File: src/rtl/load_store_unit_pkg.sv
// Shared types, byte-enable constants and opcode helpers for the load/store unit.
package load_store_unit_pkg;

  typedef enum logic [2:0] {
    LB  = 3'd0,
    LH  = 3'd1,
    LW  = 3'd2,
    LBU = 3'd3,
    LHU = 3'd4,
    SB  = 3'd5,
    SH  = 3'd6,
    SW  = 3'd7
  } load_store_func_code;

  typedef enum logic [1:0] {
    LSU_IDLE = 2'd0,
    LSU_REQ  = 2'd1,
    LSU_WAIT = 2'd2,
    LSU_RESP = 2'd3
  } lsu_state_e;

  localparam logic [3:0] BE_BYTE = 4'b0001;
  localparam logic [3:0] BE_HALF = 4'b0011;
  localparam logic [3:0] BE_WORD = 4'b1111;

  function automatic logic is_store(input load_store_func_code op);
    case (op)
      SB, SH, SW: is_store = 1'b1;
      default:    is_store = 1'b0;
    endcase
  endfunction

  function automatic logic is_misaligned(input load_store_func_code op, input logic [1:0] lo);
    case (op)
      LH, LHU, SH: is_misaligned = lo[0];
      LW, SW:      is_misaligned = |lo;
      default:     is_misaligned = 1'b0;
    endcase
  endfunction

endpackage

File: src/rtl/load_store_unit_align.sv
// Lane logic for the load/store unit: byte enables, store replication, load extract/extend.
// Misaligned half/word addresses are naturally truncated because only the relevant address bits are used.
module load_store_unit_align
  import load_store_unit_pkg::*;
(
  input  logic [2:0]  st_op,
  input  logic [1:0]  st_addr_lo,
  input  logic [31:0] st_wdata,
  input  logic [2:0]  ld_op,
  input  logic [1:0]  ld_addr_lo,
  input  logic [31:0] ld_rdata,
  output logic [3:0]  be,
  output logic [31:0] st_data,
  output logic [31:0] ld_data
);

  load_store_func_code st_op_s;
  load_store_func_code ld_op_s;
  logic [7:0]          ld_byte_s;
  logic [15:0]         ld_half_s;

  assign st_op_s   = load_store_func_code'(st_op);
  assign ld_op_s   = load_store_func_code'(ld_op);
  assign ld_byte_s = ld_rdata[{ld_addr_lo, 3'b000} +: 8];
  assign ld_half_s = ld_rdata[{ld_addr_lo[1], 4'b0000} +: 16];

  // Byte enables and lane-replicated write data for the request phase
  always_comb begin
    be      = BE_WORD;
    st_data = 32'h0000_0000;
    case (st_op_s)
      SB: begin
        be      = BE_BYTE << st_addr_lo;
        st_data = {4{st_wdata[7:0]}};
      end
      SH: begin
        be      = BE_HALF << {st_addr_lo[1], 1'b0};
        st_data = {2{st_wdata[15:0]}};
      end
      SW: begin
        be      = BE_WORD;
        st_data = st_wdata;
      end
      default: begin
        be      = BE_WORD;
        st_data = 32'h0000_0000;
      end
    endcase
  end

  // Load data extraction with sign or zero extension
  always_comb begin
    ld_data = ld_rdata;
    case (ld_op_s)
      LB:      ld_data = {{24{ld_byte_s[7]}}, ld_byte_s};
      LBU:     ld_data = {24'h00_0000, ld_byte_s};
      LH:      ld_data = {{16{ld_half_s[15]}}, ld_half_s};
      LHU:     ld_data = {16'h0000, ld_half_s};
      LW:      ld_data = ld_rdata;
      default: ld_data = ld_rdata;
    endcase
  end

endmodule

File: src/rtl/load_store_unit.sv
// Load/store unit: single-outstanding req/gnt/rvalid data-memory master with load writeback.
// Optional build macro LSU_MISALIGN_TRAP_EN turns misaligned half/word accesses into error responses.
module load_store_unit
  import load_store_unit_pkg::*;
#(
  parameter int ADDR_WIDTH     = 32,
  parameter int DATA_WIDTH     = 32,
  parameter int TIMEOUT_CYCLES = 255
) (
  input  logic                  clock,
  input  logic                  reset,
  input  logic                  en_lsu_ip,
  input  logic [2:0]            lsu_operator_ip,
  input  logic [ADDR_WIDTH-1:0] addr_ip,
  input  logic                  addr_valid_ip,
  input  logic [DATA_WIDTH-1:0] wdata_ip,
  output logic                  lsu_busy_op,
  output logic [DATA_WIDTH-1:0] mem_data_op,
  output logic                  mem_data_valid_op,
  output logic                  store_done_op,
  output logic                  lsu_err_op,
  output logic                  data_req_op,
  output logic                  data_we_op,
  output logic [3:0]            data_be_op,
  output logic [ADDR_WIDTH-1:0] data_addr_op,
  output logic [DATA_WIDTH-1:0] data_wdata_op,
  input  logic                  data_gnt_ip,
  input  logic                  data_rvalid_ip,
  input  logic [DATA_WIDTH-1:0] data_rdata_ip
);

  localparam int CNT_W = $clog2(TIMEOUT_CYCLES + 1);

  lsu_state_e          state_r;
  load_store_func_code op_r;
  logic [1:0]          addr_lo_r;
  logic [CNT_W-1:0]    wait_cnt_r;

  load_store_func_code op_s;
  logic                accept_s;
  logic                trap_s;
  logic [3:0]          be_s;
  logic [31:0]         st_data_s;
  logic [31:0]         ld_data_s;

  assign op_s     = load_store_func_code'(lsu_operator_ip);
  assign accept_s = en_lsu_ip && addr_valid_ip;

`ifdef LSU_MISALIGN_TRAP_EN
  assign trap_s = is_misaligned(op_s, addr_ip[1:0]);
`else
  assign trap_s = 1'b0;
`endif

  load_store_unit_align u_align (
    .st_op      (lsu_operator_ip),
    .st_addr_lo (addr_ip[1:0]),
    .st_wdata   (wdata_ip),
    .ld_op      (op_r),
    .ld_addr_lo (addr_lo_r),
    .ld_rdata   (data_rdata_ip),
    .be         (be_s),
    .st_data    (st_data_s),
    .ld_data    (ld_data_s)
  );

  // Transaction FSM with registered memory-port and writeback outputs
  always_ff @(posedge clock or negedge reset) begin
    if (!reset) begin
      state_r           <= LSU_IDLE;
      op_r              <= LB;
      addr_lo_r         <= 2'b00;
      wait_cnt_r        <= '0;
      lsu_busy_op       <= 1'b0;
      mem_data_op       <= '0;
      mem_data_valid_op <= 1'b0;
      store_done_op     <= 1'b0;
      lsu_err_op        <= 1'b0;
      data_req_op       <= 1'b0;
      data_we_op        <= 1'b0;
      data_be_op        <= 4'b0000;
      data_addr_op      <= '0;
      data_wdata_op     <= '0;
    end else begin
      mem_data_valid_op <= 1'b0;
      store_done_op     <= 1'b0;
      lsu_err_op        <= 1'b0;
      case (state_r)
        LSU_IDLE, LSU_RESP: begin
          if (accept_s) begin
            op_r       <= op_s;
            addr_lo_r  <= addr_ip[1:0];
            wait_cnt_r <= '0;
            if (trap_s) begin
              state_r     <= LSU_RESP;
              lsu_err_op  <= 1'b1;
              lsu_busy_op <= 1'b0;
            end else begin
              state_r       <= LSU_REQ;
              lsu_busy_op   <= 1'b1;
              data_req_op   <= 1'b1;
              data_we_op    <= is_store(op_s);
              data_be_op    <= be_s;
              data_addr_op  <= {addr_ip[ADDR_WIDTH-1:2], 2'b00};
              data_wdata_op <= st_data_s;
            end
          end else begin
            state_r     <= LSU_IDLE;
            lsu_busy_op <= 1'b0;
          end
        end
        LSU_REQ: begin
          if (data_gnt_ip) begin
            data_req_op <= 1'b0;
            if (data_rvalid_ip) begin
              state_r     <= LSU_RESP;
              lsu_busy_op <= 1'b0;
              if (is_store(op_r)) begin
                store_done_op <= 1'b1;
              end else begin
                mem_data_op       <= ld_data_s;
                mem_data_valid_op <= 1'b1;
              end
            end else begin
              state_r     <= LSU_WAIT;
              lsu_busy_op <= 1'b1;
            end
          end else begin
            state_r     <= LSU_REQ;
            lsu_busy_op <= 1'b1;
          end
        end
        LSU_WAIT: begin
          if (data_rvalid_ip) begin
            state_r     <= LSU_RESP;
            lsu_busy_op <= 1'b0;
            if (is_store(op_r)) begin
              store_done_op <= 1'b1;
            end else begin
              mem_data_op       <= ld_data_s;
              mem_data_valid_op <= 1'b1;
            end
          end else if (wait_cnt_r == CNT_W'(TIMEOUT_CYCLES - 1)) begin
            // No response in time: abandon the access, report only the error
            state_r     <= LSU_IDLE;
            lsu_busy_op <= 1'b0;
            lsu_err_op  <= 1'b1;
          end else begin
            state_r     <= LSU_WAIT;
            lsu_busy_op <= 1'b1;
            wait_cnt_r  <= wait_cnt_r + CNT_W'(1);
          end
        end
        default: begin
          state_r     <= LSU_IDLE;
          lsu_busy_op <= 1'b0;
          data_req_op <= 1'b0;
        end
      endcase
    end
  end

endmodule

File: config.mk
export PLATFORM = ihp-sg13g2
export DESIGN_NAME = load_store_unit
export DESIGN_NICKNAME = d
export VERILOG_FILES = /design/src/rtl/load_store_unit_pkg.sv /design/src/rtl/load_store_unit_align.sv /design/src/rtl/load_store_unit.sv
export SDC_FILE = /design/constraint.sdc
export NUM_CORES = 1
export LEC_CHECK = 0
export BUFFER_PORTS_ARGS = -buffer_cell sg13g2_buf_2
export CORE_ASPECT_RATIO = 1.5
export CORE_MARGIN = 20
export CORE_UTILIZATION = 40
export CTS_BUF_LIST = sg13g2_buf_16
export CTS_CLUSTER_DIAMETER = 200
export DETAILED_ROUTE_END_ITERATION = 10
export PLACE_DENSITY = 0.66
export SYNTH_ARGS = -nofsm -noshare
export SYNTH_HDL_FRONTEND = slang
export SYNTH_SLANG_ARGS = --single-unit
File: constraint.sdc
create_clock -name clock -period 2.1 [get_ports clock]
set_input_delay 0.105 -clock clock [delete_from_list [all_inputs] [get_ports clock]]
set_output_delay 0.105 -clock clock [all_outputs]
set_load 0.02 [all_outputs]
==> results of run 1 <==
sequential cells by signal, summed over array words and instances (netlist names), 2 cells and up:
| signal | flops |
|---|---|
| data_wdata_op | 32 |
| mem_data_op | 32 |
| data_addr_op | 30 |
| wait_cnt_r | 8 |
| data_be_op | 4 |
| op_r | 3 |
| addr_lo_r | 2 |
| state_r | 2 |
routing by layer:
| layer | share of wire | track usage |
|---|---|---|
| Metal5 | 0 | 0 |
| Metal4 | 0.033 | 0.00393 |
| Metal3 | 0.45 | 0.141 |
| Metal2 | 0.52 | 0.225 |
layout by cell type, fill, tap and decap left out, types with 42 or more instances in the layout:
master	count
buf_1	63
nand2_1	81
a22oi_1	69
buf_16	49
mux2_1	42
buf_2	211
dlygate4sd3_1	45
o21ai_1	64
dfrbpq_1	119
inv_1	52
layout make-up:
type	instances	area share
Sequential cell	119	0.375
Clock inverter	9	0.00315
Clock buffer	49	0.143
Tie cell	2	0.000933
Timing Repair Buffer	319	0.200
Inverter	43	0.0150
Multi-Input combinational cell	402	0.264
timing repair:
item	4_1_cts	5_1_grt
hold buffers	25	20
endpoints found under the setup margin	0	0
hold endpoints to repair	25	20
critical path, stage by stage (launching register included):
cell and delay [ns]:
dfrbpq_1 0.21, nand3b_1 0.22, a21oi_1 0.23, nand2_2 0.16
buf_1 0.17, buf_1 0.16, a221oi_1 0.12, a21oi_1 0.05
cells in the mapped netlist, drive strengths merged, types with 4 or more instances:
| library cell | number | area share |
|---|---|---|
| nor2b | 16 | 0.014 |
| mux2 | 44 | 0.075 |
| buf | 51 | 0.045 |
| a22oi | 69 | 0.070 |
| nand3 | 7 | 0.0060 |
| a221oi | 9 | 0.012 |
| nand2b | 13 | 0.011 |
| nor2 | 34 | 0.024 |
| and2 | 22 | 0.019 |
| a21oi | 16 | 0.014 |
| inv | 43 | 0.022 |
| o21ai | 64 | 0.054 |
| nor3 | 4 | 0.0034 |
| dfrbpq | 119 | 0.55 |
| nand2 | 82 | 0.056 |
| a21o | 7 | 0.0083 |
| xnor2 | 4 | 0.0054 |
logic make-up (layout without fill, tap and decap cells):
| logic type | count (synthesis) | after routing | synth area share |
|---|---|---|---|
| mux | 44 | 44 | 0.0753 |
| simple gates | 186 | 186 | 0.142 |
| compound gates | 165 | 165 | 0.159 |
| flops | 119 | 119 | 0.547 |
| buf+inv | 94 | 420 | 0.0668 |
| xor+xnor | 7 | 7 | 0.00954 |
| other cells | 1 | 2 | 0.000681 |
stage by stage:
| stage | instance area [um^2] | hold slack [ns] | power, mW | setup WS, ns |
|---|---|---|---|---|
| floorplan | 10700 | 0.202 | 6.91 | 1.03 |
| global placement | 12600 | 0.272 | 8.13 | 0.696 |
| detailed placement | 12600 | 0.275 | 8.16 | 0.686 |
| CTS | 15200 | 0.000379 | 12.7 | 0.672 |
| global route | 15600 | 0.00410 | 13.3 | 0.583 |
| finish | 15600 | 0.0253 | 12.7 | 0.659 |
power breakdown:
group	internal (mW)	switching, mW
logic	1.39	1.97
clock network	3.38	1.09
registers	4.51	0.378
total	9.28	3.44
path summary, 6_finish.rpt:
| kind | startpoint | end | slack, ns | cells after the start |
|---|---|---|---|---|
| worst max register to register | state_r[1] | mem_data_op[7] | 0.66 | 7 |
| min in group asynchronous | reset | data_wdata_op[19] | 0.07 | 1 |
| worst max-delay path | state_r[1] | mem_data_op[7] | 0.66 | 7 |
| max in group asynchronous | reset | addr_lo_r[0] | 1.35 | 4 |
| worst min register to register | mem_data_op[6] | mem_data_op[6] | 0.28 | 2 |
| worst min-delay path | addr_ip[5] | data_addr_op[5] | 0.03 | 2 |
==> flow_metrics.py, run 1 <==
metrics = {
    "sta": {
        "drv_fanout": 1,
        "drv_slew": 0,
        "setup_tns_ns": 0,
        "finalClockSkew_ns": 0.0149,
        "setup_viol": 0,
        "min_period_over_period": 0.686,
        "fin_crit_ns": 1.44,
        "worst_slew_pin_slew_ns": 0.397,
        "hold_viol": 0,
        "fmax_mhz": 694,
        "timing.slew.headroom": 0.842,
        "rsz0062_at_grt": "no",
    },
    "synthesis": {
        "syn_area_per_cell_um2": 17.3,
        "synth_ff_type": "dfrbpq_1",
        "ys_seq_elements": 119,
        "synth_warnings": 1,
        "syn_area_mm2": 0.0107,
        "yosysUniqueCellTypes": 31,
        "synth_cells": 616,
        "ys_seq_area_frac": 0.547,
    },
    "global_routing": {
        "grt_max_degree": 17,
        "grt_pass1_vias": 5756,
        "grt_pass1_wl_um": 41600,
        "overflow": 0,
        "antenna_found_initial": 0,
        "grtUsageTotal": 0.0898,
    },
    "routing": {
        "num_vias": 5644,
        "drt-metal2-wl_um": 14700,
        "via_per_inst": 5.99,
        "drt-initial-drc-count": 250,
        "metal4_wirelength_um": 937,
        "wl_um": 28300,
        "wl_metal3_um": 12600,
        "routedWlPerCell_um": 30.0,
        "postRouteAntennaNets": 0,
        "dr.pass1.iters": 4,
        "drcViolationCount": 0,
    },
    "floorplanning": {
        "core_mm2": 0.0261,
        "die_h_um": 240,
        "die_x_um": 173,
        "row_count": 52,
        "initial_core_util": 0.408,
        "well_tap_count": 0,
        "die-area_mm2": 0.0416,
        "ios": 211,
    },
    "status": {
        "failed_checks": "max-fanout violations",
        "status": "complete, but fails checks",
    },
    "worst_setup_path": {
        "worstSetupPathType": "reg -> reg",
        "path_max_fanout": 6,
        "end_kind": "register",
        "critPathRequiredTime_ns": 2.27,
        "start_kind": "register",
        "crit_arrival_ns": 1.61,
    },
    "clocking": {
        "cts.repair.resized": 0,
        "htreeDepth": 5,
        "cts_buffers": 49,
        "cts.sink_count": 119,
        "cts_tree": "built",
        "clk_latency_ns": 0.29,
        "cts_root_buffer": "buf_16",
        "cts_setup_buffers": 0,
        "cts.clk_slew.worst_paths_ns": 0.02,
        "clk_path_buf_depth": 3,
    },
    "cells_and_area": {
        "final_cells": 943,
        "multi_input_area_mm2": 0.00411,
        "seq_area_mm2": 0.00583,
        "finish.utilization": 0.596,
        "antenna_cells": 0,
        "n_fill_cell": 1297,
        "fin_nets": 1041,
        "area.growth.synth_to_final_pct": 46.1,
        "layout-drive-gt1-share": 0.280,
    },
    "placement": {
        "port_buffers": 208,
        "place_hpwl_um": 21500,
        "gp_congestion": 0.604,
        "place_inst": 840,
    },
    "power_and_ir_drop": {
        "ir_worst_vdd_v": 0.00757,
        "cellLeakagePower_nw": 812,
        "power_density_mw_per_mm2": 817,
    },
    "flow_run": {
        "cap_viol_max_count": 0,
    },
    "min_path": {
        "min_path_type": "in -> reg",
    },
}
No activity file was read; power rests on OpenSTA's default activity.
==> run 2: changes to the inputs <==
- ABC_AREA: default -> 1
- clock period: 2.1 -> 1.42 ns (I/O delays scaled with it)
==> run 2 against run 1 <==
The flow still finishes with violations (max-fanout violations); register-to-register slack worse by 0.51 ns; global-route usage hardly changed; maximum frequency increased by 14%; flip-flop and latch count unchanged; critical endpoint is now data_wdata_op[25]; largest cell class unchanged.
==> flow_metrics.py, run 2 <==
metrics = {
    "status": {
        "status": "complete, but fails checks",
        "failed_checks": "max-fanout violations",
    },
    "clocking": {
        "cts.sink_count": 119,
        "clk_path_buf_depth": 3,
        "clk_latency_ns": 0.28,
        "htreeDepth": 5,
        "cts.clk_slew.worst_paths_ns": 0.02,
        "cts_tree": "built",
        "cts_buffers": 49,
        "cts_root_buffer": "buf_16",
    },
    "synthesis": {
        "synth_common_cells": "dfrbpq_1 (119), nor2_1 (88), inv_1 (65), a21oi_1 (50), nand2_1 (48)",
        "synth_top_cell_area_share": 0.558,
        "ys_seq_elements": 119,
        "synth_ff_type": "dfrbpq_1",
        "ys_seq_area_frac": 0.558,
        "syn_area_per_cell_um2": 17.0,
        "synth.most_common_cell": "dfrbpq_1",
        "synth_cells": 615,
        "ys_top_cells_by_area": "dfrbpq_1 (56%), nor2_1 (6.1%), mux2_1 (5.4%), a22oi_1 (4.5%), a21oi_1 (4.3%)",
        "yosysUniqueCellTypes": 29,
        "syn_area_mm2": 0.0105,
        "synth_area_leader_cell": "dfrbpq_1",
        "synth_warnings": 1,
    },
    "flow_run": {
        "cap_viol_max_count": 0,
    },
    "cells_and_area": {
        "n_fill_cell": 1239,
        "multi_input_area_mm2": 0.00381,
        "area.growth.synth_to_final_pct": 51.7,
        "antenna_cells": 0,
        "final_common_cell": "buf_2",
        "layout-drive-gt1-share": 0.324,
        "reg.largest.list": "data_wdata_op x32, mem_data_op x32, data_addr_op x30",
        "finish.utilization": 0.625,
        "seq_area_mm2": 0.00583,
        "layout_common_cells": "buf_2 (217), dfrbpq_1 (119), nor2_1 (88), inv_1 (74), buf_1 (63)",
        "fin_nets": 1085,
    },
    "worst_setup_path": {
        "critPathRequiredTime_ns": 1.57,
        "worstSetupPathType": "reg -> reg",
        "cp.depth": 10,
        "r2r_cells": 10,
        "critical-path-top-delay-family": "buffers and inverters",
        "cp_cell_sequence": "inv_1 -> nor2_1 -> nor2_1 -> nand2_2 -> buf_8 -> buf_8 -> buf_1 -> buf_1 -> a21oi_1 -> a22oi_1",
        "end_kind": "register",
        "crit_path_max_incr_delay_ns": 0.18,
        "start_kind": "register",
        "path_max_fanout": 8,
        "crit_arrival_ns": 1.42,
        "cp_slowest_cell": "dfrbpq_1",
        "cp_num_buf_inv": 5,
    },
    "global_routing": {
        "grt_pass1_wl_um": 40900,
        "overflow": 0,
        "grt_pass1_vias": 5676,
        "antenna_found_initial": 0,
        "grt_max_degree": 17,
        "grtUsageTotal": 0.0895,
    },
    "routing": {
        "dr.pass1.iters": 4,
        "drt-initial-drc-count": 322,
        "wl_metal3_um": 11700,
        "via_per_inst": 5.47,
        "drt-metal2-wl_um": 14600,
        "metal4_wirelength_um": 848,
        "drcViolationCount": 0,
        "num_vias": 5401,
        "wl_um": 27200,
        "postRouteAntennaNets": 0,
        "routedWlPerCell_um": 27.6,
        "maxUsedRoutingLayer": "Metal4",
    },
    "floorplanning": {
        "die-area_mm2": 0.0409,
        "ios": 211,
        "row_count": 51,
        "core_mm2": 0.0254,
        "initial_core_util": 0.412,
        "die_x_um": 172,
        "die_h_um": 238,
        "well_tap_count": 0,
    },
    "sta": {
        "drv_slew": 0,
        "hold_viol": 0,
        "setup_tns_ns": 0,
        "worst_slew_pin_slew_ns": 0.232,
        "drv_fanout": 1,
        "timing.slew.headroom": 0.907,
        "setup_viol": 0,
        "finalClockSkew_ns": 0.00339,
        "fmax_mhz": 788,
        "fin_crit_ns": 1.27,
        "min_period_over_period": 0.894,
    },
    "power_and_ir_drop": {
        "ir_worst_vdd_v": 0.0101,
        "power_density_mw_per_mm2": 1180,
        "cellLeakagePower_nw": 751,
    },
    "placement": {
        "port_buffers": 208,
        "gp_congestion": 0.596,
        "place_hpwl_um": 21100,
    },
    "min_path": {
        "min_delay_path_depth": 3,
        "min_path_type": "in -> reg",
    },
}
==> run 2: final timing paths <==
check | start | endpoint | slack [ns]
setup / recovery | state_r[0] | data_wdata_op[25] | 0.15
setup reg to reg | state_r[0] | data_wdata_op[25] | 0.15
max in group asynchronous | reset | data_wdata_op[30] | 0.85
hold reg to reg | data_wdata_op[6] | data_wdata_op[6] | 0.29
hold / removal | addr_ip[0] | data_be_op[3] | 0.02
min in group asynchronous | reset | data_wdata_op[28] | 0.17
==> run 2: kinds of logic after synthesis <==
logic type | share of synthesized area
other | 0.000695
buffers and inverters | 0.0778
AO/OA/AOI/OAI | 0.120
XOR/XNOR | 0.00139
flip-flops | 0.558
AND/OR/NAND/NOR | 0.186
multiplexers | 0.0557
==> run 2: worst min-delay path: stages <==
cell and delay [ns]:
buf_2 0.07, nor2_1 0.07, o21ai_1 0.05
==> run 2: cell type report <==
class,count,share of cell area
multi-input combinational,393,0.240
tie,2,0.000915
inverter,70,0.0251
sequential,119,0.368
clock buffer,49,0.140
clock inverter,9,0.00309
timing repair buffer,345,0.223
==> run 2: per-stage QoR <==
step                      cell area [um^2]  hold slack, ns  total power, mW  instances  setup WS [ns]
after floorplan                      10500           0.168             10.2        616          0.389
after global routing                 15900         0.00469             19.6        987       -0.00556
after CTS                            15800         0.00320             18.9        984         0.0752
after global placement               12600           0.252             12.0        868          0.133
after detailed placement             12600           0.257             12.1        869         0.0697
final                                15900          0.0195             18.8        987          0.150
==> run 2: layer usage <==
metal / track usage / vias to the layer above
Metal1: - / 2849
Metal2: 0.231 / 2423
Metal3: 0.135 / 129
Metal4: 0.000859 / 0
Metal5: 0 / -
==> run 2: where the power goes <==
part	switching [mW]	internal (mW)	total, mW
clock network	1.58	5.01	6.59
registers	0.563	6.67	7.23
logic	2.85	2.12	4.97
total	4.99	13.8	18.8
==> run 2: repair_timing <==
item,4_1_cts,5_1_grt
hold buffers,57,0
endpoints found under the setup margin,0,33
endpoints found under the hold margin,57,0
setup buffers,0,3
gates resized for setup,0,2
==> run 3: changes to the inputs <==
- clock period: 1.42 -> 1.46 ns (I/O delays scaled with it)
==> run 3 against run 2 <==
The run still ends with max-fanout violations unresolved; flip-flop and latch count stayed put; count of clock-buffer cells in the layout stayed put; die area is the same; global-route usage up 0.13 points; setup slack improved by 0.0018 ns; utilization shrank 0.44 points; cell count is 0.61% lower; design area is 0.70% lower; routed wire length increased by 1.6%; critical path type unchanged; largest power group unchanged.
==> flow_metrics.py, run 3 (synthesis gave the netlist of run 2 again) <==
metrics = {
    "routing": {
        "routedWlPerCell_um": 28.2,
        "drt-initial-drc-count": 309,
        "via_per_inst": 5.45,
        "drcViolationCount": 0,
        "num_vias": 5347,
        "dr.pass1.iters": 4,
        "wl_um": 27600,
        "postRouteAntennaNets": 0,
    },
    "global_routing": {
        "grt_max_degree": 17,
        "grtUsageTotal": 0.0907,
        "grt_pass1_vias": 5629,
        "grt_pass1_wl_um": 41100,
        "antenna_found_initial": 0,
        "overflow": 0,
    },
    "worst_setup_path": {
        "cp_cell_sequence": "inv_1 -> nor2_1 -> nor2_1 -> nand2_1 -> inv_1 -> buf_1 -> nor2_1 -> a21oi_1",
        "r2r_cells": 8,
        "r2r-end": "data_wdata_op[16]",
        "critical_path.most_common_cell": "nor2_1",
        "end_kind": "register",
        "cp.depth": 8,
        "critical-path-top-delay-family": "buffers and inverters",
        "cp_num_buf_inv": 3,
        "worstSetupPathType": "reg -> reg",
        "cp_slowest_cell": "nand2_1",
        "regToRegSetupSlack_ns": 0.15,
        "crit_path_max_incr_delay_ns": 0.23,
        "start_kind": "register",
        "cp-startpoint": "state_r[0]",
        "timing.rr.start": "state_r[0]",
        "path_max_fanout": 7,
        "crit_arrival_ns": 1.46,
        "critPathRequiredTime_ns": 1.61,
    },
    "sta": {
        "min_period_over_period": 0.896,
        "drv_fanout": 1,
        "timing.slew.headroom": 0.853,
        "hold_viol": 0,
        "holdWs_ns": 0.0168,
        "setup_tns_ns": 0,
        "fin_crit_ns": 1.31,
        "fmax_mhz": 765,
        "drv_slew": 0,
        "setup_viol": 0,
        "rsz0062_at_grt": "no",
        "worst_slew_pin_slew_ns": 0.367,
        "finalClockSkew_ns": 0.00390,
    },
    "cells_and_area": {
        "layout-drive-gt1-share": 0.321,
        "area.growth.synth_to_final_pct": 50.7,
        "fin_nets": 1079,
        "reg.largest.list": "data_wdata_op x32, mem_data_op x32, data_addr_op x30",
        "postLayoutCellArea_mm2": 0.0157,
        "final_common_cell": "buf_2",
        "layout_common_cells": "buf_2 (219), dfrbpq_1 (119), nor2_1 (88), inv_1 (74), buf_1 (59)",
        "antenna_cells": 0,
    },
    "placement": {
        "place_area_mm2": 0.0125,
        "port_buffers": 208,
        "place_hpwl_um": 21500,
        "gp_congestion": 0.601,
    },
    "floorplanning": {
        "well_tap_count": 0,
        "core_mm2": 0.0254,
        "die-area_mm2": 0.0409,
        "initial_core_util": 0.412,
        "ios": 211,
        "die_h_um": 238,
        "die_x_um": 172,
        "row_count": 51,
    },
    "clocking": {
        "cts_tree": "built",
        "clk_latency_ns": 0.28,
        "htreeDepth": 5,
        "cts.repair.resized": 0,
        "cts.clk_slew.worst_paths_ns": 0.02,
        "cts.sink_count": 119,
        "cts_buffers": 49,
        "clk_path_buf_depth": 3,
        "cts_root_buffer": "buf_16",
    },
    "min_path": {
        "holdPathEnd": "op_r[1]",
        "min_from": "lsu_operator_ip[1]",
        "min_delay_path_depth": 2,
        "min_path_type": "in -> reg",
    },
    "power_and_ir_drop": {
        "ir_worst_vdd_v": 0.0135,
        "power_density_mw_per_mm2": 1160,
        "power_mw": 18.2,
        "cellLeakagePower_nw": 753,
    },
    "status": {
        "status": "complete, but fails checks",
        "failed_checks": "max-fanout violations",
    },
    "flow_run": {
        "cap_viol_max_count": 0,
    },
}
run 3: final cells by class:
class                      count  area, um^2
sequential                   119        5830
timing repair buffer         339        3430
inverter                      70         397
clock inverter                 9        49.0
clock buffer                  49        2220
multi-input combinational    393        3800
tie                            2        14.5
fill                        1267        9610
run 3: worst max-delay path by stage:
stage | end | slack [ns]
2_1_floorplan | mem_data_op[30] | 0.43
3_3_place_gp | mem_data_op[16] | 0.19
3_5_place_dp | data_wdata_op[16] | 0.13
4_1_cts | data_wdata_op[16] | 0.15
5_1_grt | mem_data_op[20] | 0.04
6_report | data_wdata_op[16] | 0.15
run 3: timing repair:
item,in CTS,in global routing
endpoints found under the hold margin,58,0
hold buffers,58,0
setup buffers,0,0
run 3: routing by layer:
layer / track usage / part of all wire / wire length [um] / up-vias
Metal2: 0.237 / 0.55 / 15300 / 2408
Metal3: 0.133 / 0.42 / 11500 / 97
Metal1: - / - / - / 2842
Metal5: 0 / 0 / 0 / -
Metal4: 0.00269 / 0.029 / 794 / 0
run 3: worst reg2reg max path: cells and delay by family, from the launching register on:
kind            cells  stage delay, ns
simple gates        4            0.46
buf+inv             3            0.48
compound gates      1            0.07
flops               1            0.18
run 3: power breakdown:
| part | internal [mW] | total, mW | switching, mW |
|---|---|---|---|
| registers | 6.48 | 7.01 | 0.530 |
| logic | 2.02 | 4.78 | 2.77 |
| clock network | 4.87 | 6.42 | 1.55 |
| total | 13.4 | 18.2 | 4.85 |
run 3: stage by stage:
stage	instances	util	worst slack (ns)
final	981	0.621	0.152
after global routing	981	0.621	0.0447
after CTS	981	0.621	0.148
after detailed placement	865	0.494	0.129
after global placement	865	0.494	0.187
after floorplan	616	-	0.429
